### src/rtl/game_winner_n.sv
// game_winner_n
// -------------
// Purpose: decides the winner of a multi-player game. Start moves the block
// from IDLE to PLAY and latches Mode. In PLAY, the game ends when Stop is
// high, or, in target mode, when any score reaches TARGET. The scores are
// then snapshotted. DECIDE visits one player per clock edge and keeps a
// running maximum and a winner mask. After the last player the result is
// registered and Done pulses for one cycle. RESULT holds the outputs until
// the next Start.
//
// Build option: define GAME_WINNER_N_TIEBREAK_EN to resolve ties to the
// lowest-index tied player (one-hot Win, Tie always 0). Without it, all
// tied players are flagged in Win and Tie is raised. Scan latency is the
// same in both builds.
//
// Ports:
//   Clk       in   clock, rising edge
//   Rst       in   synchronous active-low reset
//   Start     in   begin a new game (IDLE/RESULT only), Mode sampled with it
//   Mode      in   0 = timer mode, 1 = target mode
//   Stop      in   timer-expired / abort level (PLAY only)
//   Scores    in   packed scores, player p at [p*SCORE_W +: SCORE_W]
//   Win       out  winner mask
//   WinnerIdx out  index of lowest set Win bit
//   Tie       out  more than one Win bit set
//   Done      out  one-cycle pulse when a result becomes valid
//   Busy      out  high in PLAY and DECIDE
module game_winner_n #(
  parameter int NUM_PLAYERS = 4,
  parameter int SCORE_W     = 4,
  parameter int TARGET      = 15,
  localparam int IW = (NUM_PLAYERS > 2) ? $clog2(NUM_PLAYERS) : 1
) (
  input  logic                           Clk,
  input  logic                           Rst,
  input  logic                           Start,
  input  logic                           Mode,
  input  logic                           Stop,
  input  logic [NUM_PLAYERS*SCORE_W-1:0] Scores,
  output logic [NUM_PLAYERS-1:0]         Win,
  output logic [IW-1:0]                  WinnerIdx,
  output logic                           Tie,
  output logic                           Done,
  output logic                           Busy
);

  localparam logic [1:0] S_IDLE   = 2'd0;
  localparam logic [1:0] S_PLAY   = 2'd1;
  localparam logic [1:0] S_DECIDE = 2'd2;
  localparam logic [1:0] S_RESULT = 2'd3;

  localparam logic [SCORE_W-1:0] TARGET_W = SCORE_W'(TARGET);
  localparam logic [IW-1:0]      LAST_IDX = IW'(NUM_PLAYERS - 1);

  logic [1:0]             state;
  logic                   mode_q;
  logic [IW-1:0]          scan_idx;
  logic [SCORE_W-1:0]     run_max;
  logic [NUM_PLAYERS-1:0] run_mask;
  logic [SCORE_W-1:0]     snap [NUM_PLAYERS];

  logic                   target_hit;
  logic                   trigger;
  logic [SCORE_W-1:0]     cur_score;
  logic [NUM_PLAYERS-1:0] cur_onehot;
  logic [SCORE_W-1:0]     next_max;
  logic [NUM_PLAYERS-1:0] next_mask;
  logic [IW-1:0]          final_idx;
  logic [NUM_PLAYERS-1:0] final_win;
  logic                   final_tie;

  assign Busy = (state == S_PLAY) || (state == S_DECIDE);

  // Any live score at or above the target, compared unsigned at full width.
  always_comb begin
    target_hit = 1'b0;
    for (int p = 0; p < NUM_PLAYERS; p++) begin
      if (Scores[p*SCORE_W +: SCORE_W] >= TARGET_W) begin
        target_hit = 1'b1;
      end
    end
  end

  // Stop and a target reach in the same cycle form a single OR'd trigger.
  assign trigger = Stop || (mode_q && target_hit);

  // One scan step: fold the current player into the running max and mask.
  // The first player always matches or beats the cleared max of 0, so the
  // mask is never empty once a player has been folded in.
  always_comb begin
    cur_score  = snap[scan_idx];
    cur_onehot = NUM_PLAYERS'(1) << scan_idx;
    next_max   = run_max;
    next_mask  = run_mask;
    if (cur_score > run_max) begin
      next_max  = cur_score;
      next_mask = cur_onehot;
    end else if (cur_score == run_max) begin
      next_mask = run_mask | cur_onehot;
    end
  end

  // Lowest set bit of the completed mask.
  always_comb begin
    final_idx = '0;
    for (int p = NUM_PLAYERS - 1; p >= 0; p--) begin
      if (next_mask[p]) begin
        final_idx = IW'(p);
      end
    end
  end

`ifdef GAME_WINNER_N_TIEBREAK_EN
  assign final_win = NUM_PLAYERS'(1) << final_idx;
  assign final_tie = 1'b0;
`else
  // Clearing the lowest set bit leaves something only if two or more were set.
  assign final_win = next_mask;
  assign final_tie = |(next_mask & (next_mask - NUM_PLAYERS'(1)));
`endif

  always_ff @(posedge Clk) begin
    if (!Rst) begin
      state     <= S_IDLE;
      mode_q    <= 1'b0;
      scan_idx  <= '0;
      run_max   <= '0;
      run_mask  <= '0;
      Win       <= '0;
      WinnerIdx <= '0;
      Tie       <= 1'b0;
      Done      <= 1'b0;
      for (int p = 0; p < NUM_PLAYERS; p++) begin
        snap[p] <= '0;
      end
    end else begin
      Done <= 1'b0;
      case (state)
        S_IDLE: begin
          if (Start) begin
            mode_q <= Mode;
            state  <= S_PLAY;
          end
        end
        S_PLAY: begin
          if (trigger) begin
            for (int p = 0; p < NUM_PLAYERS; p++) begin
              snap[p] <= Scores[p*SCORE_W +: SCORE_W];
            end
            scan_idx <= '0;
            run_max  <= '0;
            run_mask <= '0;
            state    <= S_DECIDE;
          end
        end
        S_DECIDE: begin
          run_max  <= next_max;
          run_mask <= next_mask;
          scan_idx <= scan_idx + IW'(1);
          if (scan_idx == LAST_IDX) begin
            Win       <= final_win;
            WinnerIdx <= final_idx;
            Tie       <= final_tie;
            Done      <= 1'b1;
            scan_idx  <= '0;
            state     <= S_RESULT;
          end
        end
        S_RESULT: begin
          if (Start) begin
            Win       <= '0;
            WinnerIdx <= '0;
            Tie       <= 1'b0;
            mode_q    <= Mode;
            state     <= S_PLAY;
          end
        end
        default: state <= S_IDLE;
      endcase
    end
  end

endmodule

### config.mk
export PLATFORM = asap7
export DESIGN_NAME = game_winner_n
export DESIGN_NICKNAME = d
export VERILOG_FILES = /design/src/rtl/game_winner_n.sv
export SDC_FILE = /design/constraint.sdc
export NUM_CORES = 1
export LEC_CHECK = 0
export ABC_AREA = 1
export BUFFER_PORTS_ARGS = -buffer_cell BUFx4_ASAP7_75t_R
export CAP_MARGIN = 20
export CORE_MARGIN = 1
export CORE_UTILIZATION = 45
export CORNER = TC
export CTS_BUF_LIST = BUFx4_ASAP7_75t_R BUFx8_ASAP7_75t_R BUFx16f_ASAP7_75t_R
export DETAILED_ROUTE_END_ITERATION = 8
export HOLD_SLACK_MARGIN = 5.0
export PLACE_DENSITY_LB_ADDON = 0.05
export SLEW_MARGIN = 5
export SYNTH_ARGS = -nofsm -noshare
export SYNTH_HDL_FRONTEND = slang
export SYNTH_SLANG_ARGS = --single-unit
### constraint.sdc
# times in ps, capacitances in fF
create_clock -name Clk -period 340 [get_ports Clk]
set_input_delay 0 -clock Clk [delete_from_list [all_inputs] [get_ports Clk]]
set_output_delay 0 -clock Clk [all_outputs]
set_load 2 [all_outputs]
# Yosys cells after proc, flatten, opt, wreduce, memory -nomap -nowiden
# Memory sizes are Yosys's and may differ from the RTL's. A register that Yosys moved wholly into a read port is not among the register bits.
# Cells that the tools add are included.
# classes
n_addsub	2
n_lt_le_gt_ge	5
n_eq_ne	10
shift	1
mux	42
bitwise	6
n_reduce_logical	14
# ops
operator	n
$mux W4	10
$mux W2	13
$pmux W4 S2	3
$ge A4 B4 Y1 const B	4
$mux W1	12
$reduce_and A3 Y1	3
$pmux W2 S2	2
$eq A2 B2 Y1 const B	3
$ne A2 B1 Y1 const B	3
$pmux W2 S3	1
$reduce_and A2 Y1	3
$and A4 B4 Y4	1
$eq A4 B4 Y1	1
$gt A4 B4 Y1	1
$ne A2 B2 Y1 const B	2
$or A1 B1 Y1	4
$or A4 B4 Y4	1
$reduce_bool A2 Y1	2
$reduce_or A4 Y1	1
$shl A1 B2 Y4 const A	1
$sub A4 B1 Y4 const B	1
$add A2 B1 Y2 const B	1
$eq A2 B1 Y1 const B	1
$logic_not A2 Y1	1
other kinds (4)	5
# totals
regBits	21
ramBits	16
input_bits	21
output_inout_bits	9
elab_cells	90
n_memories	1
# memory_table
memory	words	word_bits	read_ports	rd_clocked_by_memory_dff	wr	line	rtl
snap	4	4	1	1	4	60	logic [SCORE_W-1:0] snap [NUM_PLAYERS];

# Logic depth before layout (Yosys ltp)
# Gate-level depths: netlist of run 1.
# depth
ltp_word	12
ltp_mapped	15
ltp_nobuf	14

# Least setup slack after synthesis of run 1
# No wires, ideal clock.
# synth_path
kind	reg-to-reg
startpoint	register (tool-made name)
endpoint	register Tie
setup_time_ps	21.5
arrival_time_ps	319.5
required_time_ps	318.5
slack_ps	-1.0
stages_incl_launch_ff	15
n_path_buf	1
synth_period_minus_slack_ps	341.0
cell_sequence	DFFHQNx1 BUFx12f INVx4 OR2x2 NAND2x2 AOI21x1 OAI21x1 INVx1 OAI21x1 NAND2x1 OAI21x1 NOR2x1 NAND2x1 OAI21x1 AOI21x1
# synth_lines
element	line	rtl
end signal, assigned	163	Tie <= final_tie;
end, declared	42	output logic Tie,

==> results of run 1 <==
==> repair_timing <==
action / 4_1_cts / 5_1_grt
resized for setup: 2 / 5
endpoints found under the hold margin: 26 / 0
hold buffers: 54 / 0
cloned: 1 / 0
setup endpoints to repair: 5 / 11
setup buffers: 3 / 3
pin swaps: 7 / 9
==> cell families (layout without fill, tap and decap cells) <==
family,count (synthesis),count (layout),share of synthesized area
AO/OA/AOI/OAI,89,89,0.3044
buffers and inverters,75,182,0.1163
flip-flops,39,39,0.3195
AND/OR/NAND/NOR,100,100,0.2597
==> metal layers <==
metal / vias to the layer above / wire length, um
M1: 1181 / -
M2: 1465 / 307
M3: 91 / 331
M4: 22 / 36
M5: 0 / 25
M6: 0 / 0
M7: - / 0
==> placed cells by master (no fill, tap or decap), types with 2 or more instances in the layout <==
cell,Yosys,routed
AND3x1,3,3
BUFx3,0,22
OAI22x1,16,16
AOI21x1,25,25
BUFx4,0,34
OA211x2,6,6
NOR2x1,26,23
AND2x2,11,11
AO21x1,6,6
OR3x1,7,7
NAND2x1,37,35
NOR2x2,4,7
BUFx2,7,54
BUFx6f,1,4
INVx1,62,62
INVx3,0,2
DFFHQNx1,39,39
OR2x2,4,4
AND4x1,4,4
NAND2x2,2,4
OAI21x1,32,32
==> report_power, final <==
group | total, uW | internal (uW) | switching (uW)
sequential | 193 | 171 | 22.4
clock | 98.5 | 48.9 | 49.6
combinational | 345 | 146 | 199
==> worst max path at each step <==
stage                        end  slack, ps  cells past startpoint
CTS                          Tie         -9                     14
detailed placement  WinnerIdx[1]        -12                     15
finish                       Tie        -11                     14
global placement             Tie         -8                     14
floorplan           WinnerIdx[0]      -0.01                     15
global route        WinnerIdx[1]        -25                     15
==> worst max-delay path, stage by stage (launching register included) <==
cell and delay (ps):
DFFHQNx1 63, BUFx6f 29, BUFx3 24, NAND2x1 11, AOI21x1 18, OAI21x1 17, NAND2x1 16, NOR2x1 14
AOI21x1 21, NOR2x2 25, OAI21x1 29, NOR2x1 21, NAND2x1 17, OAI21x1 15, AOI21x1 13
==> flip-flops by register name, indices dropped and copies added, names as in the netlist, named ones only <==
| name | cells |
|---|---|
| mode_q | 1 |
| Win | 4 |
| Tie | 1 |
| run_mask | 4 |
| snap | 16 |
| WinnerIdx | 2 |
| run_max | 4 |
| scan_idx | 2 |
| state | 2 |
| Done | 1 |
==> metrics by stage <==
stage	total power [uW]	util	setup WS, ps	hold slack [ps]	cells
global placement	503.4	0.5377	-7.793	31.35	405
floorplan	446.0	-	-0.01363	4.856	303
global route	660.1	0.6143	-24.98	6.260	474
detailed placement	504.6	0.5377	-12.38	31.50	405
finish	636.9	0.6143	-11.12	7.579	474
CTS	622.5	0.6073	-8.631	7.490	471
==> area by class of cell <==
type	count	area [um2]
flip-flops and latches	39	11.37
repair buffers	109	9.404
clock inverters	2	0.1458
clock buffers	6	0.8311
inverters	65	3.018
well taps	64	1.866
fillers	422	29.51
multi-input cells	189	20.37
==> run_results.csv, run 1 <==
group,metric,value,unit
clock_tree,path_clk_slew,26,ps
yosys,synth_flop_cell,"DFFHQNx1",
worst_setup_path,r2r-end,"Tie",
clock_tree,clock-sinks,39,
grt,grt_max_degree,18,
die,coreArea,76.52,um2
grt,grt.overflow.total,0,
timing,fmax,2.848,GHz
power_and_ir_drop,p_leak,0.04585,uW
grt,grt_pass1_wl,1177,um
die,die_y,10.89,um
yosys,syn-cell-area,35.59,um2
timing,rsz0062_at_grt,"yes",
worst_setup_path,worstRegToRegCells,14,
power_and_ir_drop,powerDensity,13550,nW/um2
layout,antenna_cells,0,
timing,min_period,351.1,ps
yosys,ys_warn_count,1,
grt,grt_use_m3,0.1421,
timing,setup_tns,-60.03,ps
die,rows,32,
yosys,synth.most_common_cell,"INVx1",
detailed_routing,ant_nets,0,
power_and_ir_drop,ir_drop,4485,uV
die,dieArea,118.7,um2
worst_setup_path,criticalPathCategory,"reg2reg",
grt,grt.busiest_layer,"M2",
clock_tree,cts_buffers,5,
detailed_routing,avgRoutedWirePerCell,1.481,um
status,violations,"setup timing",
run,max_cap_violations,0,
layout,fin_area,47.01,um2
status,status,"finished with violations",
grt,grtUsagem4,0.02006,
detailed_routing,drc,0,
timing,setup_ws,-11.12,ps
yosys,syn_inst,303,
yosys,ys_seq_area_frac,0.3195,
placement,place_area,41.14,um2
clock_tree,clk_latency,57,ps
yosys,ys_types,28,
die,io_pins,30,
grt,grt_usage,0.07536,
detailed_routing,detail_route.vias_per_cell,5.821,
timing,skew,4.167,ps
hold_path,min_from,"Rst",
clock_tree,h-tree-depth,2,
worst_setup_path,worstPathArrival,395,ps
timing,setup_violations,8,
hold_path,min_path_cells,3,
yosys,async_flop_share,0,
timing,tightest_slew,109.0,ps
worst_setup_path,critPathLaunchType,"flop",
clock_tree,cts_tree,"built",
worst_setup_path,rrSetupSlack,-11,ps
yosys,synthTopCellsByArea,"DFFHQNx1 (32%), OAI21x1 (10%), NAND2x1 (9.1%)",
timing,hold_viol_final,0,
timing,post-route-period-util,1.033,
detailed_routing,drtIter0Drc,43,
timing,drv_slew,0,
layout,area_growth,32.08,%
worst_setup_path,path_max_fanout,8,
hold_path,min_to,"scan_idx[0]",
yosys,ys_ff_latch,39,
worst_setup_path,worstPathRequired,384,ps
die,initial_core_util,0.4651,
clock_tree,clockRootBuffer,"BUFx4",
detailed_routing,dr.pass1.iters,2,
yosys,synth.avg_cell_area,0.1175,um2
clock_tree,clock_path_buffers,2,
detailed_routing,totalWireLength,702,um
timing,slew_headroom,0.6592,
yosys,synth_top_area_frac,0.3195,
yosys,synth_commonest_cells,"INVx1 (62), DFFHQNx1 (39), NAND2x1 (37)",
placement,detailed_place_hpwl,505.6,um
layout,nNetsFinal,430,
yosys,yosysTopAreaCell,"DFFHQNx1",
layout,drive_above_1_share,0.3756,
grt,gr-usage-m2,0.1811,
grt,grt_pass1_vias,2608,
placement,gp_congestion,0.5697,
placement,port_buffers,29,
die,die_x,10.89,um
detailed_routing,vias,2759,
yosys,syn_nets,324,
hold_path,hp-class,"in2reg",
worst_setup_path,crit_path_end_kind,"flop",
Power figures use the tool's default switching activity.
==> inputs of run 2 (changes only) <==
--- a/config.mk
+++ b/config.mk
@@ -15,6 +15,7 @@
 export DETAILED_ROUTE_END_ITERATION = 8
 export HOLD_SLACK_MARGIN = 5.0
 export PLACE_DENSITY_LB_ADDON = 0.05
+export SETUP_SLACK_MARGIN = 5.0
 export SLEW_MARGIN = 5
 export SYNTH_ARGS = -nofsm -noshare
 export SYNTH_HDL_FRONTEND = slang
==> run 2 against run 1 <==
Compared with the run above:
- the run still ends with setup timing unresolved
- register-to-register slack gained 2 ps
- first-iteration DRC count decreased by 33%
- via count is 0.40% lower
- sequential power about the same
- clock skew is 0.37 ps lower
- global-route usage about the same
- power up 3.3%
- critical path type unchanged
==> run_results.csv, run 2 (synthesis results as in run 1) <==
group,metric,value,unit
timing,min_period,349.6,ps
layout,drive_above_1_share,0.3783,
detailed_routing,m2_length,299,um
worst_setup_path,worstPathRequired,384,ps
clock_tree,cts_tree,"built",
layout,area_growth,33.71,%
timing,tightest_slew,106.3,ps
detailed_routing,drc,0,
die,dieArea,118.7,um2
die,initial_core_util,0.4651,
grt,grt_max_degree,18,
detailed_routing,detail_route.vias_per_cell,5.737,
clock_tree,cts_buffers,5,
die,rows,32,
detailed_routing,vias,2748,
placement,place_area,41.67,um2
status,status,"finished with violations",
timing,fmax,2.860,GHz
timing,setup_violations,8,
clock_tree,h-tree-depth,2,
hold_path,min_to,"scan_idx[0]",
clock_tree,path_clk_slew,26,ps
layout,n_fill_cell,427,
layout,final_common_cell,"INVx1",
timing,setup_ws,-9.591,ps
grt,grt_pass1_wl,1189,um
layout,largest_reg_flops,16,
detailed_routing,wl_m3,314,um
worst_setup_path,criticalPathCategory,"reg2reg",
detailed_routing,highest_layer,"M5",
placement,place_ws,-13.01,ps
detailed_routing,dr_wl_m4,45,um
timing,hold_viol_final,0,
detailed_routing,ant_nets,0,
worst_setup_path,worstPathArrival,394,ps
worst_setup_path,r2r-end,"Tie",
detailed_routing,totalWireLength,682,um
layout,seq_area,11.37,um2
grt,grt_usage,0.07507,
die,die_x,10.89,um
worst_setup_path,path_max_fanout,13,
die,die_y,10.89,um
timing,slew_headroom,0.6679,
layout,nNetsFinal,435,
layout,multi_input_area,20.31,um2
clock_tree,clk_latency,57,ps
status,violations,"setup timing",
run,max_cap_violations,0,
detailed_routing,avgRoutedWirePerCell,1.424,um
hold_path,min_path_cells,3,
placement,detailed_place_hpwl,509.5,um
layout,post-route-util,0.6220,
clock_tree,clockRootBuffer,"BUFx4",
timing,drv_slew,0,
die,io_pins,30,
power_and_ir_drop,ir_drop,3235,uV
placement,gp_congestion,0.5451,
worst_setup_path,critPathLaunchType,"flop",
power_and_ir_drop,powerDensity,13820,nW/um2
timing,rsz0062_at_grt,"yes",
layout,regMostFlops,"snap",
detailed_routing,drtIter0Drc,29,
placement,port_buffers,29,
clock_tree,clock-sinks,39,
grt,grt_pass1_vias,2678,
detailed_routing,dr.pass1.iters,3,
layout,fin_area,47.59,um2
timing,setup_tns,-33.17,ps
timing,post-route-period-util,1.028,
die,coreArea,76.52,um2
grt,grt.overflow.total,0,
power_and_ir_drop,report.power.total,657.7,uW
layout,antenna_cells,0,
timing,skew,3.799,ps
worst_setup_path,crit_path_end_kind,"flop",
layout,final_cell_mix,"INVx1 (62), BUFx2 (54), DFFHQNx1 (39)",
clock_tree,clock_path_buffers,2,
worst_setup_path,worstRegToRegCells,15,
hold_path,hp-class,"in2reg",
hold_path,min_from,"Rst",
worst_setup_path,rrSetupSlack,-10,ps
power_and_ir_drop,p_leak,0.04705,uW
==> run 2: changes by cell type in the layout (fill, tap and decap cells not counted), sizes merged <==
cell,previous run,this run
BUF,115,121
INV,67,66
==> run 2: worst max-delay path by stage <==
stage	to	slack, ps	cells past startpoint
final	Tie	-10	15
after floorplan	Tie	0.5	15
after global placement	WinnerIdx[1]	-8	15
after CTS	WinnerIdx[1]	-12	15
after detailed placement	Tie	-13	14
after global routing	Tie	-26	14
==> run 2: per-stage QoR <==
step | hold WS, ps | instances
finish | 7.660 | 479
global route | 6.100 | 479
CTS | 6.617 | 476
detailed placement | 31.66 | 411
global placement | 31.48 | 411
floorplan | 4.856 | 303
==> run 2: what timing repair did <==
item                                   in CTS  in global routing
setup buffers                               3                  3
endpoints found under the hold margin      26                  0
resized for setup                           1                  2
setup endpoints to repair                   7                 14
hold buffers                               54                  0
pin swaps                                   2                 10
==> run 2: per-layer routing <==
layer  vias up  global-route usage
M1        1191                   -
M7           -                   0
M4          23             0.02407
M5           0             0.02431
M2        1445              0.1781
M6           0                   0
M3          89              0.1398
==> run 2: report_power, final <==
part	switching, uW	total, uW	internal, uW	leakage [uW]
registers	21.6	192	171	0.00861
clock network	50.1	117	67.1	0.00167
logic	197	348	151	0.0368
==> run 2: cell type report <==
class,count,area share
Clock buffer,7,0.02420
Clock inverter,1,0.001225
Inverter,65,0.06281
Multi-Input combinational cell,189,0.4268
Sequential cell,39,0.2390
Tap cell,64,0.03922
Timing Repair Buffer,114,0.2068
==> run 2: worst max-delay path, cell delays in order, from the launching register on <==
cell      delay, ps
DFFHQNx1         57
BUFx6f           27
BUFx6f           22
OAI21x1          13
NOR2x2           16
BUFx3            20
OAI21x1          10
AOI21x1          16
NAND2x1          12
NOR2x1           18
NOR2x2           24
OAI21x1          28
NOR2x1           24
NAND2x1          18
OAI21x1          14
AOI21x1          12
